### src/rtl/wbm_arbiter.sv
// -----------------------------------------------------------------------------
// wbm_arbiter
//
// Multi-master Wishbone arbiter. Several upstream masters (for example the PPC
// EPB bridge and a debug/serial bridge) share the one master port of the
// board's slave-side address decoder. One master is granted at a time. Its
// single transfer is forwarded downstream, and ack/err/read data go back only
// to that master. The arbiter also runs its own bus timeout, independent of
// the downstream decoder, so a hung slave cannot lock up the upstream masters.
//
// Parameters
//   NUM_MASTERS  number of upstream masters (1..8)
//   ARB_MODE     0 = round-robin, 1 = fixed priority (lowest index wins)
//   TIMEOUT      wb_clk_i cycles spent waiting before the transfer is aborted
//                with an error
//
// Ports
//   wb_clk_i, wb_rst_i          clock and asynchronous active-high reset
//   wbm_cyc_i/stb_i/we_i        per-master cycle, strobe and write enable
//   wbm_sel_i                   byte selects, master m on [4m+3:4m]
//   wbm_adr_i, wbm_dat_i        address and write data, master m on [32m+31:32m]
//   wbm_dat_o                   registered read data, shared by all masters
//   wbm_ack_o, wbm_err_o        one-hot ack / error pulses to the granted master
//   wbs_cyc_o/stb_o/we_o        downstream cycle, strobe (same as cyc), write
//   wbs_sel_o/adr_o/dat_o       downstream byte selects, address, write data
//   wbs_dat_i/ack_i/err_i       downstream read data, ack and error
//
// Every output is a register.
// -----------------------------------------------------------------------------
module wbm_arbiter #(
  parameter int NUM_MASTERS = 2,
  parameter int ARB_MODE    = 0,
  parameter int TIMEOUT     = 1000
) (
  input  logic                        wb_clk_i,
  input  logic                        wb_rst_i,

  input  logic [NUM_MASTERS-1:0]      wbm_cyc_i,
  input  logic [NUM_MASTERS-1:0]      wbm_stb_i,
  input  logic [NUM_MASTERS-1:0]      wbm_we_i,
  input  logic [4*NUM_MASTERS-1:0]    wbm_sel_i,
  input  logic [32*NUM_MASTERS-1:0]   wbm_adr_i,
  input  logic [32*NUM_MASTERS-1:0]   wbm_dat_i,
  output logic [31:0]                 wbm_dat_o,
  output logic [NUM_MASTERS-1:0]      wbm_ack_o,
  output logic [NUM_MASTERS-1:0]      wbm_err_o,

  output logic                        wbs_cyc_o,
  output logic                        wbs_stb_o,
  output logic                        wbs_we_o,
  output logic [3:0]                  wbs_sel_o,
  output logic [31:0]                 wbs_adr_o,
  output logic [31:0]                 wbs_dat_o,
  input  logic [31:0]                 wbs_dat_i,
  input  logic                        wbs_ack_i,
  input  logic                        wbs_err_i
);

  // Index width is kept at least one bit, so the single-master build still
  // has legal vectors. In that build the pointer simply never leaves zero.
  localparam int IDX_W = (NUM_MASTERS > 1) ? $clog2(NUM_MASTERS) : 1;

  // The counter only needs to reach TIMEOUT-1, because that is the value at
  // which the abort fires.
  localparam int CNT_W = (TIMEOUT > 1) ? $clog2(TIMEOUT) : 1;
  localparam logic [CNT_W-1:0] CNT_LAST = CNT_W'(TIMEOUT - 1);

  typedef enum logic [1:0] {
    ST_IDLE,
    ST_WAIT,
    ST_DONE
  } state_t;

  state_t                  state;
  logic [IDX_W-1:0]        grant;
  logic [IDX_W-1:0]        rr_ptr;
  logic [CNT_W-1:0]        tmo_cnt;

  logic [NUM_MASTERS-1:0]  req;
  logic                    any_req;
  logic [IDX_W-1:0]        winner;
  logic [IDX_W-1:0]        next_ptr;
  logic [NUM_MASTERS-1:0]  grant_onehot;
  logic                    found;
  int                      scan_idx;
  int                      next_int;

  // A master is requesting only while both its cycle and its strobe are high.
  assign req     = wbm_cyc_i & wbm_stb_i;
  assign any_req = |req;

  // Winner selection.
  // In fixed-priority mode, the scan runs downward so the lowest requesting
  // index is written last and wins.
  // In round-robin mode, the scan starts at rr_ptr and wraps once around the
  // ring. It stops at the first requester it finds.
  always_comb begin
    winner   = '0;
    found    = 1'b0;
    scan_idx = 0;
    if (ARB_MODE == 1) begin
      for (int i = NUM_MASTERS - 1; i >= 0; i--) begin
        if (req[i]) begin
          winner = IDX_W'(i);
        end
      end
    end else begin
      for (int k = 0; k < NUM_MASTERS; k++) begin
        scan_idx = int'(rr_ptr) + k;
        if (scan_idx >= NUM_MASTERS) begin
          scan_idx = scan_idx - NUM_MASTERS;
        end
        if (!found && req[scan_idx]) begin
          found  = 1'b1;
          winner = IDX_W'(scan_idx);
        end
      end
    end
  end

  // Pointer value for after the current transfer: the master just past the
  // one granted, wrapping modulo NUM_MASTERS. This also works when
  // NUM_MASTERS is not a power of two.
  always_comb begin
    next_int = int'(grant) + 1;
    if (next_int >= NUM_MASTERS) begin
      next_int = 0;
    end
    next_ptr = IDX_W'(next_int);
  end

  // One-hot form of the grant, used to steer the ack and err pulses.
  always_comb begin
    grant_onehot        = '0;
    grant_onehot[grant] = 1'b1;
  end

  // Main controller, one transfer at a time through IDLE -> WAIT -> DONE.
  //
  // The ack and err pulses are cleared by default on every edge. They are
  // set only on the edge that leaves WAIT, so each pulse lasts exactly one
  // cycle.
  //
  // Inside WAIT the decisions are ordered ack, err, master abort, timeout.
  // A slave ack that lands on the same edge as the timeout therefore still
  // completes normally.
  //
  // DONE exists because the granted master is still holding stb during the
  // cycle it sees ack. Arbitrating in that cycle would re-grant a transfer
  // that has already finished.
  always_ff @(posedge wb_clk_i or posedge wb_rst_i) begin
    if (wb_rst_i) begin
      state     <= ST_IDLE;
      grant     <= '0;
      rr_ptr    <= '0;
      tmo_cnt   <= '0;
      wbs_cyc_o <= 1'b0;
      wbs_stb_o <= 1'b0;
      wbs_we_o  <= 1'b0;
      wbs_sel_o <= '0;
      wbs_adr_o <= '0;
      wbs_dat_o <= '0;
      wbm_dat_o <= '0;
      wbm_ack_o <= '0;
      wbm_err_o <= '0;
    end else begin
      wbm_ack_o <= '0;
      wbm_err_o <= '0;
      case (state)
        ST_IDLE: begin
          if (any_req) begin
            grant     <= winner;
            wbs_we_o  <= wbm_we_i[winner];
            wbs_sel_o <= wbm_sel_i[4*winner +: 4];
            wbs_adr_o <= wbm_adr_i[32*winner +: 32];
            wbs_dat_o <= wbm_dat_i[32*winner +: 32];
            wbs_cyc_o <= 1'b1;
            wbs_stb_o <= 1'b1;
            tmo_cnt   <= '0;
            state     <= ST_WAIT;
          end
        end

        ST_WAIT: begin
          tmo_cnt <= tmo_cnt + CNT_W'(1);
          if (wbs_ack_i) begin
            wbm_dat_o <= wbs_dat_i;
            wbm_ack_o <= grant_onehot;
            wbs_cyc_o <= 1'b0;
            wbs_stb_o <= 1'b0;
            state     <= ST_DONE;
          end else if (wbs_err_i) begin
            wbm_err_o <= grant_onehot;
            wbs_cyc_o <= 1'b0;
            wbs_stb_o <= 1'b0;
            state     <= ST_DONE;
          end else if (!wbm_cyc_i[grant]) begin
            // The master walked away, so it gets no response. Go straight
            // back to IDLE; the pointer is left where it was.
            wbs_cyc_o <= 1'b0;
            wbs_stb_o <= 1'b0;
            state     <= ST_IDLE;
          end else if (tmo_cnt == CNT_LAST) begin
            wbm_err_o <= grant_onehot;
            wbs_cyc_o <= 1'b0;
            wbs_stb_o <= 1'b0;
            state     <= ST_DONE;
          end
        end

        ST_DONE: begin
          if (ARB_MODE == 0) begin
            rr_ptr <= next_ptr;
          end
          state <= ST_IDLE;
        end

        default: begin
          state <= ST_IDLE;
        end
      endcase
    end
  end

endmodule

### config.mk
export PLATFORM = asap7
export DESIGN_NAME = wbm_arbiter
export DESIGN_NICKNAME = d
export VERILOG_FILES = /design/src/rtl/wbm_arbiter.sv
export SDC_FILE = /design/constraint.sdc
export NUM_CORES = 1
export LEC_CHECK = 0
export ABC_AREA = 1
export ABC_CLOCK_PERIOD_IN_PS = 720
export BUFFER_PORTS_ARGS = -buffer_cell BUFx2_ASAP7_75t_R
export CAP_MARGIN = 20
export CORE_MARGIN = 0.5
export CORE_UTILIZATION = 55
export CORNER = TC
export CTS_CLUSTER_DIAMETER = 20
export DETAILED_ROUTE_END_ITERATION = 7
export PLACE_DENSITY = 0.91
export SETUP_SLACK_MARGIN = 20.0
export SYNTH_ARGS = -nofsm -noshare
export SYNTH_HDL_FRONTEND = slang
export SYNTH_SLANG_ARGS = --single-unit
export TNS_END_PERCENT = 5
### constraint.sdc
# times in ps, capacitances in fF
create_clock -name wb_clk_i -period 720 [get_ports wb_clk_i]
set_input_delay 0 -clock wb_clk_i [delete_from_list [all_inputs] [get_ports wb_clk_i]]
set_output_delay 0 -clock wb_clk_i [all_outputs]
set_load 1 [all_outputs]
After elaboration in Yosys (flattened, before gate mapping)
Index checks and enable logic that the tools add are counted.

word-level totals
  register bits after elaboration = 120
  word-level logic and storage cells = 84

cells by class
  add/subtract/negate cells = 5
  magnitude comparators = 8
  equality and inequality tests = 5
  shifts and indexed selects = 3
  mux-type cells = 39
  bitwise gates (word level) = 1
  reduce and logical (&&, ||, !) cells = 11

operators by type and width
  cell                     count
  $shiftx A64 B7 Y32       2
  $lt A32 B3 Y1 const B    2
  $mux W32                 2
  $mux W2                  12
  $mux W1                  20
  $pmux W10 S2             1
  $add A10 B1 Y10 const B  1
  $eq A10 B10 Y1 const B   1
  $mux W10                 1
  $reduce_and A2 Y1        4
  $shiftx A8 B4 Y4         1
  $ne A5 B5 Y1 const B     1
  $add A1 B1 Y2 const B    2
  $ge A2 B2 Y1 const B     2
  $lt A1 B2 Y1 const B     2
  $pmux W2 S2              1
  $reduce_and A3 Y1        1
  $sub A1 B2 Y3 const B    1
  $sub A2 B2 Y3 const B    1
  $and A2 B2 Y2            1
  $eq A2 B1 Y1 const B     1
  $eq A2 B2 Y1 const B     1
  $ge A1 B2 Y1 const B     1
  $logic_and A1 B1 Y1      2
  other kinds (8)          8

Longest topological paths before layout
Gate-level depths: netlist of the first run.

  depth in word-level cells = 11
  depth in mapped cells = 9
  gate-level depth less buffers = 7

Least setup slack after synthesis of the first run
OpenSTA, ideal clock, no wires.

  path kind = reg-to-reg
  from = register state[0]
  to = register wbs_adr_o[0]
  setup time = 27.9 ps
  data arrival time = 210.0 ps
  data required time = 692.1 ps
  slack = 482.1 ps
  stages on the path, launching flop included = 6
  buffers on the path = 2
  path through = DFFASRHQNx1 -> NAND2x1 -> NOR2x2 -> BUFx4f -> BUFx3 -> OAI22x1

between the ends
  word-level cells in the longest chain between the ends = 2

RTL lines
  element                      RTL line  RTL
  from (decl)                  74        state_t state;
  from (signal assigned)       153       state <= ST_IDLE;
  from (signal assigned)       180       state <= ST_WAIT;
  from (signal assigned)       191       state <= ST_DONE;
  $logic_not A2 Y1             169       case (state)
  $reduce_and A2 Y1 (no line)  n/a
  to (signal assigned)         175       wbs_adr_o <= wbm_adr_i[32*winner +: 32];
  to (decl)                    52        output logic [31:0] wbs_adr_o,

Every way passes these cells.
A chain may end at the register's enable or synchronous reset.

Worst setup path after layout of the first run
  from = register state[0]
  to = register wbs_dat_o[19]

between the ends
  word-level cells in the longest chain between the ends = 2

RTL lines
  element                      RTL line  RTL
  $logic_not A2 Y1             169
  $reduce_and A2 Y1 (no line)  n/a
  to (signal assigned)         176       wbs_dat_o <= wbm_dat_i[32*winner +: 32];
  to (decl)                    53        output logic [31:0] wbs_dat_o,

Every way passes these cells.

==> results of run 1 <==
==> worst max-delay path: stages (launching register included) <==
cell and delay, ps:
DFFASRHQNx1_ASAP7_75t_R 86, NAND2x1_ASAP7_75t_R 25, NOR2x2_ASAP7_75t_R 114, BUFx10_ASAP7_75t_R 85
OAI21x1_ASAP7_75t_R 26, BUFx2_ASAP7_75t_R 28, OAI22x1_ASAP7_75t_R 12, BUFx2_ASAP7_75t_R 26
BUFx2_ASAP7_75t_R 17
==> placed cells by master, fill, tap and decap left out, drive strengths merged, types with 4 or more instances in the layout <==
cell type,synthesis,layout
BUF,39,812
INV,130,138
DFFASRHQN,120,120
TIEHI,1,120
NOR2,114,114
OAI21,80,80
OAI22,69,69
AO21,35,35
NAND2,18,18
AOI21,7,7
OA21,5,5
AND3,4,4
==> area by class of cell <==
type,count,area [um^2],area share (%)
clock buffers,24,4.61,2.88
clock inverters,8,0.685,0.429
inverters,130,5.80,3.63
multi-input cells,346,37.5,23.5
flip-flops and latches,120,45.5,28.5
well taps,94,2.74,1.72
tie cells,120,5.25,3.29
repair buffers,788,57.7,36.1
==> worst max-delay path by stage <==
| stage | from | endpoint | slack (ps) |
|---|---|---|---|
| 3_5_place_dp | state[0] | wbs_dat_o[27] | 335 |
| 5_1_grt | state[0] | wbs_dat_o[19] | 240 |
| 6_report | state[0] | wbs_dat_o[19] | 239 |
| 4_1_cts | state[0] | wbs_dat_o[19] | 310 |
| 2_1_floorplan | wb_rst_i | grant | 398 |
| 3_3_place_gp | state[0] | wbs_dat_o[24] | 335 |
==> metal layers <==
metal / vias up / wire (um) / global-route usage [%]
M7: - / 8 / 0
M6: 4 / 1 / 0
M5: 6 / 415 / 6.79
M4: 395 / 711 / 4.89
M3: 1723 / 2220 / 37.7
M2: 5631 / 920 / 33.2
M1: 3689 / - / -
==> power by group <==
group | switching (uW) | internal, uW | total [uW] | leakage (uW)
sequential | 87.6 | 316 | 404 | 0.0202
combinational | 296 | 306 | 602 | 0.0900
clock | 94.4 | 136 | 230 | 0.00760
==> registers in the layout, summed over array words and instances, names as in the netlist <==
name and flops:
tmo_cnt 10, rr_ptr 1, wbm_ack_o 2, wbm_dat_o 32, wbm_err_o 2, wbs_stb_o 1, wbs_dat_o 32, wbs_adr_o 32
wbs_we_o 1, grant 1, state 2, wbs_sel_o 4
==> cells by family (layout without fill, tap and decap cells) <==
logic type	count (synthesis)	count (layout)
AO/OA/AOI/OAI	198	198
XOR/XNOR	1	1
buffers and inverters	169	950
flip-flops	120	120
other	1	120
AND/OR/NAND/NOR	147	147
==> stage by stage <==
stage / total power, uW / area [um^2] / utilization (%) / hold slack [ps] / worst slack [ps]
5_1_grt: 1250 / 160 / 97.5 / -47.0 / 240
3_3_place_gp: 784 / 118 / 72.1 / 24.5 / 335
3_5_place_dp: 792 / 118 / 72.1 / 24.8 / 335
6_report: 1240 / 160 / 97.5 / -45.2 / 239
2_1_floorplan: 656 / 97.7 / - / 3.04 / 398
4_1_cts: 1090 / 140 / 85.4 / -62.7 / 310
==> results by group, run 1 <==
Run status
  – Run status: finished, violations left
  – Failing checks: negative hold slack

Setup path
  – End of the worst register-to-register path: wbs_dat_o[19]
  – FF-to-FF setup slack: 239 ps
  – CP Data Arrival Time: 549 ps
  – Startpoint-to-endpoint class of the critical path: flop to flop
  – Critical path fanouts, max: 70
  – Critical path endpoint category: flop
  – Required @ worst endpoint: 788 ps
  – Worst Reg-to-Reg Cells: 8
  – Reg-to-reg startpoint: state[0]
  – Setup crit start kind: flop

Floorplanning
  – Standard-cell rows: 47
  – Core box area: 164 um^2
  – Die outline width: 14.0 um
  – Y dimension of the die: 14.0 um
  – Initial core utilization: 56.5%
  – Die Outline Area: 195 um^2
  – Number of placed I/O pins: 285

Drt
  – Antenna-violating nets left: 0
  – Routed Wire Length: 4280 um
  – DR iter-0 viols: 268
  – Routed vias/inst: 7.02
  – Post-detailed-route DRC marker count: 0
  – Total vias in the final route: 11,400
  – Pre-Repair DR Iteration Count: 4
  – Routed length per placed instance: 2.62 um

Synth
  – Portion of the post-synthesis area used by sequential elements: 49.2%
  – Share of the synthesized area in the top cell type: 49.2%
  – Combinational family with the most area after synthesis: compound AO/OA/AOI/OAI gates
  – Fraction of synthesis flops using an asynchronous set or reset pin: 100%
  – Mapped Cells: 636
  – List of most frequent post-synthesis cells: INVx1_ASAP7_75t_R (126), DFFASRHQNx1_ASAP7_75t_R (120), NOR2x1_ASAP7_75t_R (111), OAI21x1_ASAP7_75t_R (80), OAI22x1_ASAP7_75t_R (69)
  – Top flip-flop cell by instance count after synthesis: DFFASRHQNx1_ASAP7_75t_R
  – Number of warnings reported in the yosys synthesis log: 1
  – Most frequently used cell type in the post-synthesis netlist: INVx1_ASAP7_75t_R
  – Number of different library cells in the post-synthesis netlist: 28
  – Top cells by area in the synthesized netlist: DFFASRHQNx1_ASAP7_75t_R (49%), OAI22x1_ASAP7_75t_R (11%), NOR2x1_ASAP7_75t_R (10%), OAI21x1_ASAP7_75t_R (10%), INVx1_ASAP7_75t_R (6.0%)
  – Area share of and/or/nand/nor cells after synthesis: 14.3%
  – Share of the synthesized netlist area taken by xor and xnor gates: 0.173%
  – Area leader, netlist: DFFASRHQNx1_ASAP7_75t_R
  – Average footprint of a synthesized cell: 0.145 um^2
  – Seq cells post-synth: 120
  – Compound-gate portion of the synthesized area: 26.0%
  – Post-synthesis instance area: 92.5 um^2
  – Adder and majority cell fraction of the synthesized area: 0%

Place
  – HPWL after detailed placement: 1530 um
  – Placed insts: 1,099
  – Final weighted congestion in routability-driven placement: 0.567
  – Number of port buffers: 284

Timing
  – Clock tree skew after final layout: 6.18 ps
  – Number of max-slew violations in the final report: 0
  – Number of hold-slack violations in the final timing report: 67
  – Slew headroom: 18.4%
  – Setup TNS: 0 ps
  – Setup violations, final: 0
  – Highest clock rate: 2.08 GHz
  – Worst hold slack: -45.2 ps
  – Clock period minus final worst setup slack: 481 ps
  – Unrepaired setup endpoints after global routing: no
  – Slew at the pin with the worst max-slew slack: 261 ps
  – Final cycle utilization of the critical path: 66.8%

CTS
  – CTS root buffer: BUFx4_ASAP7_75t_R
  – CTS buffer count: 17
  – Clk slew on worst S/H paths: 16 ps
  – Setup fix buffers added after clock tree synthesis: 0
  – Clock network latency to the later pin of the worst-skew pair: 86 ps
  – Number of cells upsized or downsized after cts: 0
  – CTS sink count: 120
  – Number of buffers between clock root and the deepest sink: 2
  – Maximum level of the CTS H-tree: 4
  – Number of hold buffers added after cts: 227
  – Clock tree from TritonCTS: built

Power
  – Power density over the cells: 7740 nW/um^2
  – Static leakage power: 0.118 uW
  – Worst IR Drop VDD: 3.26 mV

Finish
  – Final #Nets: 1,701
  – Growth of design area from synthesis to finish: 72.7%
  – FILL cells: 208
  – Fin cells: 1,630
  – Share of layout cells above drive strength 1: 54.4%
  – Diodes inserted: 0

Global route
  – Largest net degree at the start of global routing: 71
  – Vias in the first global route: 8,472
  – Aggregate global-route resource usage: 17.0%
  – Leftover overflow at the end of global routing: 0
  – First-pass GRT wire length: 4160 um

Hold path
  – Number of cells traversed by the worst hold path: 4
  – Endpoint, Worst Hold: wbs_adr_o[24]
  – Launch instance of the worst min-delay path: wbm_adr_i[24]
  – Hold/Removal Path Class: input port to flop

Job
  – Maximum Capacitance Violations: 0
No activity file was read; power rests on OpenSTA's default activity.
==> run 2, diff against run 1 <==
--- a/config.mk
+++ b/config.mk
@@ -6,15 +6,15 @@
 export NUM_CORES = 1
 export LEC_CHECK = 0
 export ABC_AREA = 1
-export ABC_CLOCK_PERIOD_IN_PS = 720
+export ABC_CLOCK_PERIOD_IN_PS = 440
 export BUFFER_PORTS_ARGS = -buffer_cell BUFx2_ASAP7_75t_R
 export CAP_MARGIN = 20
 export CORE_MARGIN = 0.5
-export CORE_UTILIZATION = 55
+export CORE_UTILIZATION = 46
 export CORNER = TC
 export CTS_CLUSTER_DIAMETER = 20
 export DETAILED_ROUTE_END_ITERATION = 7
-export PLACE_DENSITY = 0.91
+export PLACE_DENSITY = 0.82
 export SETUP_SLACK_MARGIN = 20.0
 export SYNTH_ARGS = -nofsm -noshare
 export SYNTH_HDL_FRONTEND = slang
==> constraint.sdc (replaced) <==
# times in ps, capacitances in fF
create_clock -name wb_clk_i -period 440 [get_ports wb_clk_i]
set_input_delay 0 -clock wb_clk_i [delete_from_list [all_inputs] [get_ports wb_clk_i]]
set_output_delay 0 -clock wb_clk_i [all_outputs]
set_load 1 [all_outputs]
==> results by group, run 2 (same netlist as run 1, synthesis figures left out) <==
Floorplanning
  – Die Outline Area: 230 um^2
  – Y dimension of the die: 15.2 um
  – Initial core utilization: 46.7%
  – Number of placed I/O pins: 285
  – Standard-cell rows: 52
  – Core box area: 198 um^2
  – Die outline width: 15.2 um

CTS
  – CTS root buffer: BUFx4_ASAP7_75t_R
  – CTS buffer count: 17
  – Clock tree from TritonCTS: built
  – Number of buffers between clock root and the deepest sink: 2
  – Number of cells upsized or downsized after cts: 0
  – Maximum level of the CTS H-tree: 4
  – Setup fix buffers added after clock tree synthesis: 0
  – Clock network latency to the later pin of the worst-skew pair: 84 ps
  – Clk slew on worst S/H paths: 15 ps
  – Number of hold buffers added after cts: 233
  – CTS sink count: 120

Finish
  – Growth of design area from synthesis to finish: 74.0%
  – Fin cells: 1,653
  – Most common cell after layout, fill and taps aside: BUFx2_ASAP7_75t_R
  – FILL cells: 693
  – Final #Nets: 1,717
  – Share of layout cells above drive strength 1: 54.8%
  – Diodes inserted: 0
  – Leading cell types in the layout, fill and taps excluded: BUFx2_ASAP7_75t_R (796), INVx1_ASAP7_75t_R (125), DFFASRHQNx1_ASAP7_75t_R (120), TIEHIx1_ASAP7_75t_R (120), NOR2x1_ASAP7_75t_R (111)
  – Utilization after layout: 81.3%
  – Registers with the most flip-flops: wbm_dat_o x32, wbs_adr_o x32, wbs_dat_o x32

Drt
  – Antenna-violating nets left: 0
  – Routed wl M3: 1750 um
  – Routed vias/inst: 6.15
  – Pre-Repair DR Iteration Count: 4
  – Post-detailed-route DRC marker count: 0
  – Wire length on M2: 895 um
  – Routed length per placed instance: 1.93 um
  – Top metal layer carrying routed signals: M5
  – Routed wire length on M4: 371 um
  – Total vias in the final route: 10,200
  – DR iter-0 viols: 180
  – Routed Wire Length: 3190 um

Power
  – Internal power component: 1220 uW
  – Worst IR Drop VDD: 4.13 mV
  – Clock power share: 17.4%
  – Switching portion of total power: 36.4%
  – Sw power: 698 uW
  – Seq pwr share: 33.7%
  – Power density over the cells: 11,900 nW/um^2
  – Static leakage power: 0.119 uW
  – Power share of the combinational group: 48.9%

Timing
  – Clock tree skew after final layout: 6.26 ps
  – Setup violations, final: 0
  – Number of hold-slack violations in the final timing report: 111
  – Worst setup slack after layout: 71.2 ps
  – Slew at the pin with the worst max-slew slack: 249 ps
  – Number of max-slew violations in the final report: 0
  – Clock period minus final worst setup slack: 369 ps
  – Setup TNS: 0 ps
  – Worst hold slack: -43.7 ps
  – Final cycle utilization of the critical path: 83.8%
  – Slew headroom: 22.2%
  – Highest clock rate: 2.71 GHz
  – Unrepaired setup endpoints after global routing: no

Setup path
  – Critical path fanouts, max: 23
  – Startpoint-to-endpoint class of the critical path: flop to flop
  – Required @ worst endpoint: 503 ps
  – CP Cell Sequence: NAND2x1, NOR2x2, BUFx3, OAI21x1, BUFx2, OAI22x1, BUFx2
  – CP Data Arrival Time: 432 ps
  – CP dominant cell by count: BUFx2_ASAP7_75t_R
  – Setup crit start kind: flop
  – Critical path endpoint category: flop
  – Max stage delay cell, worst path: DFFASRHQNx1_ASAP7_75t_R
  – Worst path max stage delay: 83 ps

Place
  – HPWL after detailed placement: 1500 um
  – Final weighted congestion in routability-driven placement: 0.553
  – Number of port buffers: 284
  – Worst Setup Slack post-DPL: 129 ps
  – Placed insts: 1,115

Global route
  – Aggregate global-route resource usage: 12.8%
  – Leftover overflow at the end of global routing: 0
  – Largest net degree at the start of global routing: 71
  – Vias in the first global route: 8,170
  – First-pass GRT wire length: 3800 um

Run status
  – Failing checks: negative hold slack
  – Run status: finished, violations left

Hold path
  – Hold/Removal Path Class: input port to flop

Job
  – Maximum Capacitance Violations: 0
==> run 2: stage by stage <==
step / total power (uW) / area [um^2]
6_report: 1920 / 161
5_1_grt: 1970 / 161
4_1_cts: 1750 / 141
3_5_place_dp: 1290 / 119
3_3_place_gp: 1280 / 119
2_1_floorplan: 1070 / 97.7
==> run 2: layout make-up <==
type / instances / area [um^2] / share of cell area, %
Clock buffer: 23 / 4.20 / 2.61
Timing Repair Buffer: 804 / 59.2 / 36.8
Tap cell: 104 / 3.03 / 1.88
Inverter: 130 / 5.80 / 3.61
Sequential cell: 120 / 45.5 / 28.3
Clock inverter: 6 / 0.496 / 0.308
Multi-Input combinational cell: 346 / 37.5 / 23.3
Tie cell: 120 / 5.25 / 3.26
==> run 2: path summary, 6_finish.rpt <==
| check | from | end | slack [ps] | depth (start not counted) |
|---|---|---|---|---|
| setup / recovery | state[0] | wbs_dat_o[17] | 71 | 7 |
| hold / removal | wbm_sel_i[0] | wbs_sel_o[0] | -44 | 4 |
| setup reg to reg | state[0] | wbs_dat_o[17] | 71 | 7 |
| hold reg to reg | wbs_stb_o | wbs_stb_o | 61 | 1 |
| max in group asynchronous | wb_rst_i | wbs_adr_o[5] | 344 | 5 |
| min in group asynchronous | wb_rst_i | wbs_sel_o[2] | -16 | 4 |
==> run 2: per-layer routing <==
metal	vias to the layer above	GRT usage, %
M7	-	0
M6	0	0
M3	917	26.7
M1	3718	-
M5	0	5.59
M4	213	4.34
M2	5319	26.3
==> run 2: power groups by stage <==
stage	Clock [uW]	Sequential, uW	Combinational, uW
after floorplan	0	623	450
after global placement	0	637	648
final	334	646	938
after detailed placement	0	637	657
after global routing	345	651	974
after CTS	334	633	782
==> run 2: worst max-delay path: cells and delay by family (launching register included) <==
kind / cells / cell delay (ps)
AOI/OAI and AO/OA: 2 / 36
buffers and inverters: 3 / 126
DFF: 1 / 83
and+or+nand+nor: 2 / 89
